<file path="config.mk">
export PLATFORM = ihp-sg13g2
export DESIGN_NAME = stream_hsmooth_flat
export DESIGN_NICKNAME = d
export VERILOG_FILES = /design/src/rtl/stream_hsmooth_if.sv /design/src/rtl/stream_hsmooth.sv /design/src/flat_wrapper.sv
export SDC_FILE = /design/constraint.sdc
export NUM_CORES = 1
export LEC_CHECK = 0
export BUFFER_PORTS_ARGS = -buffer_cell sg13g2_buf_2
export CORE_MARGIN = 25
export CORE_UTILIZATION = 65
export CTS_BUF_LIST = sg13g2_buf_4 sg13g2_buf_8
export DETAILED_ROUTE_END_ITERATION = 7
export PLACE_DENSITY_LB_ADDON = 0.15
export SLEW_MARGIN = 20
export SYNTH_ARGS = -nofsm -noshare
export SYNTH_HDL_FRONTEND = slang
export SYNTH_SLANG_ARGS = --single-unit
</file>
<file path="constraint.sdc">
create_clock -name clk -period 4.3 [get_ports clk]
set_clock_uncertainty 0.1 [all_clocks]
set_input_delay 0.215 -clock clk [delete_from_list [all_inputs] [get_ports clk]]
set_output_delay 0.215 -clock clk [all_outputs]
set_load 0.03 [all_outputs]
</file>
<file path="src/rtl/stream_hsmooth_if.sv">
// stream_hsmooth_if: 24-bit RGB Avalon-ST bus (data/valid/ready/sop/eop) with master/slave views
interface stream_hsmooth_if;
  logic [23:0] data;
  logic        valid;
  logic        ready;
  logic        sop;
  logic        eop;
  modport master (output data, valid, sop, eop, input ready);
  modport slave  (input data, valid, sop, eop, output ready);
endinterface

</file>
<file path="src/rtl/stream_hsmooth.sv">
// stream_hsmooth: 3-tap [1 2 1]/4 horizontal RGB smoothing of video packets; optional HSMOOTH_BYPASS_EN adds a per-packet bypass input
module stream_hsmooth #(
  parameter logic [10:0] IMAGE_W = 11'd640
) (
  input logic clk,
  input logic reset,
`ifdef HSMOOTH_BYPASS_EN
  input logic bypass,
`endif
  stream_hsmooth_if.slave  sink,
  stream_hsmooth_if.master source
);
  localparam logic [2:0] IDLE      = 3'd0;
  localparam logic [2:0] PASS      = 3'd1;
  localparam logic [2:0] VID_FIRST = 3'd2;
  localparam logic [2:0] VID       = 3'd3;
  localparam logic [2:0] FLUSH     = 3'd4;

  logic [2:0]  state_q, state_d;
  logic [23:0] prev_q, prev_d, cur_q, cur_d;
  logic [10:0] x_q, x_d;
  logic        end_q, end_d;
  logic [23:0] out_data_q, out_data_d;
  logic        out_valid_q, out_valid_d, out_sop_q, out_sop_d, out_eop_q, out_eop_d;
  logic        load_ok, sop_block, sink_rdy, acc, is_vid;

  function automatic logic [23:0] f(input logic [23:0] a, input logic [23:0] b, input logic [23:0] c);
    for (int i = 0; i < 3; i++)
      f[8*i+:8] = 8'(({2'b0, a[8*i+:8]} + {1'b0, b[8*i+:8], 1'b0} + {2'b0, c[8*i+:8]} + 10'd2) >> 2);
  endfunction

  assign sink.ready   = sink_rdy;
  assign source.data  = out_data_q;
  assign source.valid = out_valid_q;
  assign source.sop   = out_sop_q;
  assign source.eop   = out_eop_q;

  // Handshake, packet classification, line state machine and output-slot loading
  always_comb begin
    load_ok     = ~out_valid_q | source.ready;
    sop_block   = (state_q == VID) & sink.valid & sink.sop;
    sink_rdy    = load_ok & (state_q != FLUSH) & ~sop_block;
    acc         = sink.valid & sink_rdy;
`ifdef HSMOOTH_BYPASS_EN
    is_vid      = (sink.data[3:0] == 4'h0) & ~bypass;
`else
    is_vid      = sink.data[3:0] == 4'h0;
`endif
    state_d     = state_q;
    prev_d      = prev_q;
    cur_d       = cur_q;
    x_d         = x_q;
    end_d       = end_q;
    out_data_d  = out_data_q;
    out_valid_d = load_ok ? 1'b0 : out_valid_q;
    out_sop_d   = out_sop_q;
    out_eop_d   = out_eop_q;
    if (acc && (sink.sop || state_q == IDLE || state_q == PASS)) begin
      out_valid_d = 1'b1;
      out_data_d  = sink.data;
      out_sop_d   = sink.sop;
      out_eop_d   = sink.eop;
      if (sink.sop)
        state_d = is_vid ? VID_FIRST : PASS;
      else if (state_q == PASS && sink.eop)
        state_d = IDLE;
    end else if (acc && state_q == VID_FIRST) begin
      prev_d  = sink.data;
      cur_d   = sink.data;
      x_d     = 11'd0;
      end_d   = sink.eop;
      state_d = (sink.eop || IMAGE_W == 11'd1) ? FLUSH : VID;
    end else if (acc && state_q == VID) begin
      out_valid_d = 1'b1;
      out_data_d  = f(prev_q, cur_q, sink.data);
      out_sop_d   = 1'b0;
      out_eop_d   = 1'b0;
      prev_d      = cur_q;
      cur_d       = sink.data;
      x_d         = x_q + 11'd1;
      end_d       = sink.eop;
      state_d     = (sink.eop || x_q + 11'd1 == IMAGE_W - 11'd1) ? FLUSH : VID;
    end else if (sop_block) begin
      end_d   = 1'b1;
      state_d = FLUSH;
    end else if (state_q == FLUSH && load_ok) begin
      out_valid_d = 1'b1;
      out_data_d  = f(prev_q, cur_q, cur_q);
      out_sop_d   = 1'b0;
      out_eop_d   = end_q;
      state_d     = end_q ? IDLE : VID_FIRST;
    end
  end

  // State, pixel hold and output registers
  always_ff @(posedge clk or posedge reset) begin
    if (reset) begin
      state_q     <= IDLE;
      prev_q      <= '0;
      cur_q       <= '0;
      x_q         <= '0;
      end_q       <= 1'b0;
      out_data_q  <= '0;
      out_valid_q <= 1'b0;
      out_sop_q   <= 1'b0;
      out_eop_q   <= 1'b0;
    end else begin
      state_q     <= state_d;
      prev_q      <= prev_d;
      cur_q       <= cur_d;
      x_q         <= x_d;
      end_q       <= end_d;
      out_data_q  <= out_data_d;
      out_valid_q <= out_valid_d;
      out_sop_q   <= out_sop_d;
      out_eop_q   <= out_eop_d;
    end
  end
endmodule

</file>
<file path="src/flat_wrapper.sv">
// flat-port wrapper written by rule: the top's interface ports become plain ports
module stream_hsmooth_flat 
#(
  parameter logic [10:0] IMAGE_W = 11'd640
)
  (clk, reset, sink_data, sink_valid, sink_sop, sink_eop, sink_ready, source_data, source_valid, source_sop, source_eop, source_ready);
  stream_hsmooth_if sink_i ();
  stream_hsmooth_if source_i ();
  input logic clk;
  input logic reset;
  input wire logic [$bits(sink_i.data)-1:0] sink_data;
  input wire logic [$bits(sink_i.valid)-1:0] sink_valid;
  input wire logic [$bits(sink_i.sop)-1:0] sink_sop;
  input wire logic [$bits(sink_i.eop)-1:0] sink_eop;
  output wire logic [$bits(sink_i.ready)-1:0] sink_ready;
  output wire logic [$bits(source_i.data)-1:0] source_data;
  output wire logic [$bits(source_i.valid)-1:0] source_valid;
  output wire logic [$bits(source_i.sop)-1:0] source_sop;
  output wire logic [$bits(source_i.eop)-1:0] source_eop;
  input wire logic [$bits(source_i.ready)-1:0] source_ready;
  assign sink_i.data = sink_data;
  assign sink_i.valid = sink_valid;
  assign sink_i.sop = sink_sop;
  assign sink_i.eop = sink_eop;
  assign sink_ready = sink_i.ready;
  assign source_data = source_i.data;
  assign source_valid = source_i.valid;
  assign source_sop = source_i.sop;
  assign source_eop = source_i.eop;
  assign source_i.ready = source_ready;
  stream_hsmooth #(.IMAGE_W(IMAGE_W)) u_core (.clk(clk), .reset(reset), .sink(sink_i), .source(source_i));
endmodule
</file>
==> results of run 1 <==
Yosys cell counts (all sizes together):
cell | count | area [um2]
mux2 | 23 | 419.1
inv | 61 | 333.8
nand2b | 34 | 313.9
nor4 | 26 | 304.8
nor3 | 48 | 450.0
nor2 | 102 | 747.5
nor2b | 17 | 154.2
nand4 | 14 | 152.4
a221oi | 54 | 783.8
or3 | 13 | 168.7
dfrbpq | 90 | 4409
a21oi | 92 | 856.4
and4 | 7 | 101.6
or2 | 23 | 210.5
buf | 140 | 1462
nand3 | 30 | 272.2
a22oi | 58 | 629.2
nand3b | 6 | 76.20
xnor2 | 92 | 1335
and2 | 44 | 401.0
xor2 | 42 | 609.6
nand2 | 144 | 1045
o21ai | 149 | 1352
or4 | 3 | 43.55
and3 | 10 | 127.0
a21o | 30 | 381.0
cell families after synthesis:
| kind of cell | after synthesis |
|---|---|
| and+or+nand+nor | 521 |
| AOI/OAI and AO/OA | 383 |
| buffers and inverters | 201 |
| xor gates and xnor gates | 134 |
| DFF | 90 |
| muxes | 23 |
layout make-up:
cell class                      count  area, um2  area share
Timing Repair Buffer              162       1279     0.07354
Clock buffer                       17      401.0     0.02305
Sequential cell                    90       4409      0.2535
Clock inverter                      6      32.66    0.001878
Inverter                           61      333.9     0.01919
Multi-Input combinational cell   1061      10940      0.6288
layer usage:
layer	track usage	routed length, um
Metal5	0	76
Metal4	0.002333	2022
Metal3	0.1718	16350
Metal2	0.2540	17490
through the flow:
step	utilization	setup slack [ps]	cell area (um2)
finish	0.6773	1478	17390
detailed placement	0.6604	1586	16960
CTS	0.6773	1566	17390
floorplan	-	2055	17140
global route	0.6773	1242	17390
global placement	0.6604	1653	16960
worst paths after layout:
check | depth (start not counted) | end | slack (ps)
worst min register to register | 2 | u_core.source.data[11] | 180
min in group asynchronous | 2 | u_core.source.data[12] | 220
worst min-delay path | 3 | u_core.cur_q[11] | 60
worst max register to register | 13 | u_core.source.data[14] | 1480
max in group asynchronous | 6 | u_core.prev_q[4] | 2820
worst max-delay path | 13 | u_core.source.data[14] | 1480
worst min-delay path: cells and delay by family:
family	cells	cell delay (ps)
simple gates	1	40
compound gates	1	40
buf+inv	1	80
sequential cells by signal, summed over array words and instances, names as in the netlist:
signal and flops:
u_core.cur_q 24, u_core.end_q 1, u_core.prev_q 24, u_core.source.data 24, u_core.source.eop 1, u_core.source.sop 1, u_core.source.valid 1, u_core.state_q 3
u_core.x_q 11
==> flow_metrics.env, run 1 <==
export IMPL_status="complete, but fails checks"
export IMPL_violations="fanout limit"
export IMPL_crit_path_max_incr_delay_ps=330
export IMPL_reg2reg_from="u_core.cur_q[8]"
export IMPL_antenna_left=0
export IMPL_synth_comb_area_leader="simple AND/OR/NAND/NOR gates"
export IMPL_wl_per_cell_um=25.73
export IMPL_syn_avg_cell_area_um2=12.68
export IMPL_cp_max_fo=7
export IMPL_ys_ff_latch=90
export IMPL_maxSlewViolCount=0
export IMPL_syn_nets=1382
export IMPL_synth_xor_area_frac=0.1135
export IMPL_final_cell_mix="o21ai_1 (149), nand2_1 (144), buf_1 (105), nor2_1 (100), xnor2_1 (92)"
export IMPL_area_growth_pct=1.460
export IMPL_grt_pass1_vias=9246
export IMPL_setup_worst_path_class="register to register"
export IMPL_maxCapViolCount=0
export IMPL_taps=0
export IMPL_slew_headroom=0.8043
export IMPL_synthCells=1352
export IMPL_diodes=0
export IMPL_synth_compound_area_frac=0.2335
export IMPL_post_place_cells=1374
export IMPL_fin_nets=1423
export IMPL_synthSimpleGateAreaFrac=0.2665
export IMPL_drc_errors=0
export IMPL_synth_mux_area_fraction=0.02445
export IMPL_io_pins=58
export IMPL_gp_congestion=0.4866
export IMPL_tns_ps=0
export IMPL_hp_start="sink_data[11]"
export IMPL_critPathLaunch="u_core.cur_q[8]"
export IMPL_worstSetupEndpointType="register"
export IMPL_crit_arrival_ps=2830
export IMPL_vias=9739
export IMPL_track_usage=0.1049
export IMPL_startpoint_type="register"
export IMPL_grt_antenna_before_repair=0
export IMPL_crit_slowest_cell="a221oi_1"
export IMPL_grt_ovfl_total=0
export IMPL_holdCritPathClass="input pin to register"
export IMPL_grt_first_pass_wirelength_um=57100
export IMPL_viasPerCell=6.971
export IMPL_cts_root_buf="buf_8"
export IMPL_max_freq_mhz=354.4
export IMPL_stdcell_count=1397
export IMPL_cts_buffers=17
export IMPL_clk_path_buf_depth=2
export IMPL_io_buffers=57
export IMPL_place_hpwl_um=28550
export IMPL_drtIter0Drc=805
export IMPL_die_w_um=212.4
export IMPL_dieArea_um2=45110
export IMPL_layout_drive_gt1_share=0.06514
export IMPL_crit_family="compound AO/OA/AOI/OAI gates"
export IMPL_postCtsSetupBuffers=0
export IMPL_final_common_cell="o21ai_1"
export IMPL_cp_num_buf_inv=1
export IMPL_cts_tree="built"
export IMPL_grt_max_degree=17
export IMPL_initial_utilization=0.6675
export IMPL_hold_viol_final=0
export IMPL_synth_yosys_seq_area_share=0.2572
export IMPL_die_y_um=212.4
export IMPL_rsz0062_at_grt="no"
export IMPL_hold_slack_ps=62.88
export IMPL_crit_chain="a22oi_1, o21ai_1, a221oi_1, buf_1, and2_1, nor3_1, nand2b_1, a21o_1, a22oi_1, o21ai_1, o21ai_1, mux2_1, a22oi_1"
export IMPL_synth_distinct_cells=40
export IMPL_fanout_violations=1
export IMPL_dr_pass1_iters=5
export IMPL_fillers=1378
export IMPL_setup_viol=0
export IMPL_fp_row_count=42
export IMPL_core_um2=25680
export IMPL_yosys_warnings=1
export IMPL_cts_max_level=4
export IMPL_clock_sinks=90
export IMPL_hold_buffers=0
export IMPL_drt_wl_total_um=35950
export IMPL_worstSkewPairLatency_ps=240
export IMPL_clk_pin_slew_ps=40
export IMPL_fin_crit_sh=0.6562
export IMPL_worstPathRequired_ps=4310
export IMPL_post_cts_resized=0
export IMPL_period_needed_ps=2822
export IMPL_tightest_slew_ps=490.7
export IMPL_syn_cell_area_um2=17140
Power of run 1 is left out: the tool's default activity adds up to more than one toggle a clock period on the data nets, which glitch-free logic cannot reach.
==> inputs of run 2 (changes only) <==
--- a/config.mk
+++ b/config.mk
@@ -5,9 +5,10 @@
 export SDC_FILE = /design/constraint.sdc
 export NUM_CORES = 1
 export LEC_CHECK = 0
+export ABC_AREA = 1
 export BUFFER_PORTS_ARGS = -buffer_cell sg13g2_buf_2
 export CORE_MARGIN = 25
-export CORE_UTILIZATION = 65
+export CORE_UTILIZATION = 63
 export CTS_BUF_LIST = sg13g2_buf_4 sg13g2_buf_8
 export DETAILED_ROUTE_END_ITERATION = 7
 export PLACE_DENSITY_LB_ADDON = 0.15
==> constraint.sdc (replaced) <==
create_clock -name clk -period 2.9 [get_ports clk]
set_clock_uncertainty 0.1 [all_clocks]
set_input_delay 0.145 -clock clk [delete_from_list [all_inputs] [get_ports clk]]
set_output_delay 0.145 -clock clk [all_outputs]
set_load 0.03 [all_outputs]
==> run 2 against run 1 <==
Effect of this change:
- the flow still finishes with violations (fanout limit)
- critical path depth down 1
- register-to-register slack worse by 860 ps
- synthesized area down 21%
- non-clock buffer count down 38
- global-route usage down 1.3 points
- critical path type unchanged
- largest cell class unchanged
- highest routed layer unchanged
==> flow_metrics.env, run 2 <==
export IMPL_vias=7469
export IMPL_yosys_area_top_type="dfrbpq_1"
export IMPL_tightest_slew_ps=304.1
export IMPL_max_freq_mhz=438.6
export IMPL_worstSetupEndpointType="register"
export IMPL_drc_errors=0
export IMPL_syn_nets=1178
export IMPL_taps=0
export IMPL_wl_per_cell_um=20.69
export IMPL_startpoint_type="register"
export IMPL_cp_max_fo=8
export IMPL_final_cell_mix="nand2_1 (267), inv_1 (157), nand3_1 (153), o21ai_1 (93), dfrbpq_1 (90)"
export IMPL_track_usage=0.09137
export IMPL_wl_metal4_um=1057
export IMPL_cts_tree="built"
export IMPL_initial_utilization=0.6441
export IMPL_viasPerCell=5.994
export IMPL_worstSkewPairLatency_ps=240
export IMPL_synth_most_common_cell="nand2_1"
export IMPL_drt_metal2_wl_um=13540
export IMPL_fin_crit_sh=0.7862
export IMPL_maxSlewViolCount=0
export IMPL_diodes=0
export IMPL_drt_wl_total_um=25780
export IMPL_area_growth_pct=7.526
export IMPL_dr_pass1_iters=4
export IMPL_antenna_left=0
export IMPL_period_needed_ps=2280
export IMPL_io_pins=58
export IMPL_syn_avg_cell_area_um2=11.76
export IMPL_ys_top_cells_by_area="dfrbpq_1 (33%), nand2_1 (14%), nand3_1 (10%), o21ai_1 (6.2%), inv_1 (6.1%)"
export IMPL_maxCapViolCount=0
export IMPL_grt_first_pass_wirelength_um=42750
export IMPL_layout_drive_gt1_share=0.1059
export IMPL_place_hpwl_um=21130
export IMPL_worstPathRequired_ps=2900
export IMPL_clock_sinks=90
export IMPL_cts_max_level=4
export IMPL_gp_congestion=0.5232
export IMPL_cts_root_buf="buf_8"
export IMPL_syn_cell_area_um2=13500
export IMPL_violations="fanout limit"
export IMPL_dieArea_um2=38570
export IMPL_yosys_top_cells_count="nand2_1 (267), nand3_1 (153), inv_1 (151)"
export IMPL_fin_util=0.6926
export IMPL_yosysTopAreaCellShare=0.3266
export IMPL_wl_metal3_um=11170
export IMPL_grt_pass1_vias=7354
export IMPL_setup_worst_path_class="register to register"
export IMPL_fanout_violations=1
export IMPL_grt_ovfl_total=0
export IMPL_io_buffers=57
export IMPL_final_common_cell="nand2_1"
export IMPL_ys_ff_latch=90
export IMPL_hold_viol_final=0
export IMPL_rsz0062_at_grt="no"
export IMPL_fillers=1106
export IMPL_r2r_slack_ps=620
export IMPL_synth_yosys_seq_area_share=0.3266
export IMPL_slew_headroom=0.8787
export IMPL_status="complete, but fails checks"
export IMPL_setup_viol=0
export IMPL_die_y_um=196.4
export IMPL_synth_top_flop_cell="dfrbpq_1"
export IMPL_clk_pin_slew_ps=30
export IMPL_fp_row_count=38
export IMPL_die_w_um=196.4
export IMPL_grt_max_degree=17
export IMPL_yosys_warnings=1
export IMPL_cts_buffers=17
export IMPL_drtIter0Drc=412
export IMPL_grt_antenna_before_repair=0
export IMPL_fin_nets=1272
export IMPL_holdCritPathClass="input pin to register"
export IMPL_crit_arrival_ps=2280
export IMPL_tns_ps=0
export IMPL_synthCells=1148
export IMPL_clk_path_buf_depth=2
export IMPL_synth_distinct_cells=27
export IMPL_core_um2=20960
==> run 2: cell count changes in the layout (fill, tap and decap cells not counted), moves of 49 or more <==
| cell | delta |
|---|---|
| xnor2_1 | -65 |
| o21ai_1 | -56 |
| nand2_2 | +49 |
| inv_1 | +91 |
| a221oi_1 | -50 |
| nand2_1 | +123 |
| buf_1 | -50 |
| nand3_1 | +123 |
==> run 2: layout make-up <==
class                      instances  area, um2  share of cell area
clock buffer                      17      401.0             0.02762
clock inverter                     6      32.66            0.002250
inverter                         156      858.2             0.05912
multi-input combinational        853       7711              0.5312
sequential                        90       4409              0.3037
timing repair buffer             124       1105             0.07612
==> run 2: cells by family after synthesis <==
logic type / Yosys count / share of synthesized area
and+or+nand+nor: 587 / 0.3609
DFF: 90 / 0.3266
AOI/OAI and AO/OA: 221 / 0.1619
buffers and inverters: 205 / 0.1023
xor gates and xnor gates: 45 / 0.04838
==> run 2: worst max-delay path, stage by stage (launching register included) <==
cell and delay (ps):
dfrbpq_1 190, inv_1 50, nor3_1 50, a21oi_1 100, nor2b_1 170, nand3_1 220
nor2_1 310, nor2_1 130, nand2_1 180, buf_1 230, buf_1 220, nand3_1 130
o21ai_1 50
==> run 2: what timing repair did <==
item                                   CTS  global route
endpoints found under the hold margin    7             4
gates resized for setup                  0             0
setup buffers                            0             0
hold buffers                             7             4
==> run 2: path summary, 6_finish.rpt <==
path / startpoint / endpoint / depth (start not counted)
setup / recovery: u_core.state_q[2] / u_core.source.data[4] / 12
hold / removal: sink_data[14] / u_core.cur_q[14] / 3
setup reg to reg: u_core.state_q[2] / u_core.source.data[4] / 12
hold reg to reg: u_core.source.data[16] / u_core.source.data[16] / 2
max in group asynchronous: reset / u_core.cur_q[5] / 5
min in group asynchronous: reset / u_core.cur_q[7] / 2
==> run 2: routing by layer <==
| metal | vias up | GRT usage | share of wire |
|---|---|---|---|
| Metal5 | - | 0 | 0.00085 |
| Metal4 | 3 | 0.002627 | 0.041 |
| Metal3 | 178 | 0.1445 | 0.43 |
| Metal2 | 3298 | 0.2276 | 0.53 |
| Metal1 | 3990 | - | - |
==> run 2: per-stage QoR <==
stage	setup WS (ps)	hold slack, ps	cells	cell area, um2
after floorplan	892.3	144.4	1148	13500
after global placement	714.7	179.3	1212	13900
after detailed placement	640.7	186.4	1212	13900
after CTS	629.4	0.4094	1242	14450
after global routing	295.2	10.28	1246	14520
final	619.9	32.54	1246	14520
Power of run 2 is left out for the same reason.
==> inputs of run 3 (changes only) <==
==> constraint.sdc (replaced) <==
create_clock -name clk -period 2.3 [get_ports clk]
set_clock_uncertainty 0.1 [all_clocks]
set_input_delay 0.115 -clock clk [delete_from_list [all_inputs] [get_ports clk]]
set_output_delay 0.115 -clock clk [all_outputs]
set_load 0.03 [all_outputs]
==> run 3 against run 2 <==
Effect of this change:
- the run still ends with fanout limit unresolved
- routed wire length shrank 0.92%
- die area is the same
- count of clock-buffer cells in the layout is the same
- sequential share of layout area shrank 0.38 points
- via count grew 0.96%
- critical path type unchanged
- highest routed layer unchanged
==> flow_metrics.env, run 3 (same netlist as run 2, synthesis figures left out) <==
export IMPL_die_y_um=196.4
export IMPL_wl_per_cell_um=20.18
export IMPL_crit_path_max_incr_delay_ps=220
export IMPL_startpoint_type="register"
export IMPL_final_area_um2=14720
export IMPL_fp_row_count=38
export IMPL_final_cell_mix="nand2_1 (267), inv_1 (157), nand3_1 (153), o21ai_1 (93), dfrbpq_1 (87)"
export IMPL_tightest_slew_ps=242.3
export IMPL_clock_sinks=90
export IMPL_initial_utilization=0.6441
export IMPL_cts_max_level=4
export IMPL_core_um2=20960
export IMPL_cts_buffers=17
export IMPL_taps=0
export IMPL_drtIter0Drc=413
export IMPL_cp_common_cell="nand2_1"
export IMPL_fillers=1097
export IMPL_multi_input_area_um2=7715
export IMPL_area_growth_pct=9.018
export IMPL_crit_slowest_cell="dfrbpq_1"
export IMPL_viasPerCell=5.957
export IMPL_layout_drive_gt1_share=0.1122
export IMPL_fanout_violations=1
export IMPL_clk_path_buf_depth=2
export IMPL_fin_crit_sh=0.9176
export IMPL_worstSetupEndpointType="register"
export IMPL_holdCritPathClass="input pin to register"
export IMPL_diodes=0
export IMPL_dpl_cell_area_um2=13950
export IMPL_worstSkewPairLatency_ps=230
export IMPL_vias=7541
export IMPL_gp_congestion=0.5092
export IMPL_io_buffers=57
export IMPL_setup_worst_path_class="register to register"
export IMPL_clk_pin_slew_ps=30
export IMPL_antenna_left=0
export IMPL_final_common_cell="nand2_1"
export IMPL_cts_root_buf="buf_8"
export IMPL_period_needed_ps=2111
export IMPL_place_hpwl_um=20680
export IMPL_dr_pass1_iters=4
export IMPL_grt_antenna_before_repair=0
export IMPL_register_area_um2=4414
export IMPL_io_pins=58
export IMPL_die_w_um=196.4
export IMPL_grt_pass1_vias=7161
export IMPL_hold_viol_final=0
export IMPL_worstPathRequired_ps=2310
export IMPL_slew_headroom=0.9034
export IMPL_crit_arrival_ps=2120
export IMPL_drt_wl_total_um=25550
export IMPL_crit_chain="nand2_2, o21ai_1, buf_2, nand2_2, nand2_2, nand2_2, nand3_1, nand3_1, nand2_2, nand2_1, o21ai_1, xnor2_1, inv_1, nand2_1, nand2_1, inv_1, nand2_1, nand3_1, nand2_1, nand2_1, nand2_1, nand2_1"
export IMPL_drc_errors=0
export IMPL_track_usage=0.08853
export IMPL_cts_tree="built"
export IMPL_violations="fanout limit"
export IMPL_fin_nets=1292
export IMPL_maxCapViolCount=0
export IMPL_grt_ovfl_total=0
export IMPL_status="complete, but fails checks"
export IMPL_setup_viol=0
export IMPL_max_freq_mhz=473.8
export IMPL_cp_max_fo=6
export IMPL_maxSlewViolCount=0
export IMPL_dieArea_um2=38570
export IMPL_tns_ps=0
export IMPL_grt_first_pass_wirelength_um=41700
export IMPL_grt_max_degree=17
-- run 3: cell count changes in the layout (fill, tap and decap cells not counted) --
cell           previous run  this run
dfrbpq_1                 90        87
dfrbpq_2                  0         3
dlygate4sd3_1            11        15
nor2_2                    0         1
nor2_1                   63        62
buf_2                    58        64
buf_1                    55        65
-- run 3: cell type report --
type / instances / share of cell area
Inverter: 156 / 0.05831
Clock buffer: 17 / 0.02724
Timing Repair Buffer: 144 / 0.08814
Sequential cell: 90 / 0.2999
Clock inverter: 6 / 0.002219
Multi-Input combinational cell: 853 / 0.5242
-- run 3: worst max-delay path, delay by kind of cell (launching register included) --
family | cells | cell delay [ps]
AO/OA/AOI/OAI | 2 | 200
XOR/XNOR | 1 | 180
buffers and inverters | 3 | 220
flip-flops | 1 | 220
AND/OR/NAND/NOR | 16 | 1070
-- run 3: routing by layer --
metal / vias to the layer above / global-route usage / routed length, um
Metal2: 3327 / 0.2250 / 13800
Metal3: 177 / 0.1380 / 10810
Metal1: 4035 / - / -
Metal4: 2 / 0.0006853 / 922
Metal5: - / 0 / 14
-- run 3: timing repair --
item / CTS / global route
endpoints found under the hold margin: 15 / 0
resized for setup: 0 / 4
hold buffers: 15 / 0
endpoints found under the setup margin: 0 / 15
setup buffers: 0 / 10
-- run 3: worst paths after layout --
kind,cells after the start,startpoint,slack [ps],end
setup / recovery,22,u_core.cur_q[16],190,u_core.source.data[23]
hold / removal,3,sink_data[8],20,u_core.source.data[8]
setup reg to reg,22,u_core.cur_q[16],190,u_core.source.data[23]
hold reg to reg,2,u_core.source.data[9],190,u_core.source.data[9]
max in group asynchronous,4,reset,1410,u_core.cur_q[21]
min in group asynchronous,2,reset,160,u_core.x_q[1]
-- run 3: per-stage QoR --
stage	hold WS, ps	setup WS (ps)	instances	util
final	23.04	189.4	1266	0.7022
after global routing	16.01	-15.93	1266	0.7022
after CTS	16.16	140.1	1256	0.6981
after detailed placement	182.0	155.2	1218	0.6657
after global placement	177.8	147.0	1218	0.6657
after floorplan	114.4	322.3	1148	-
Power of run 3 is left out for the same reason.
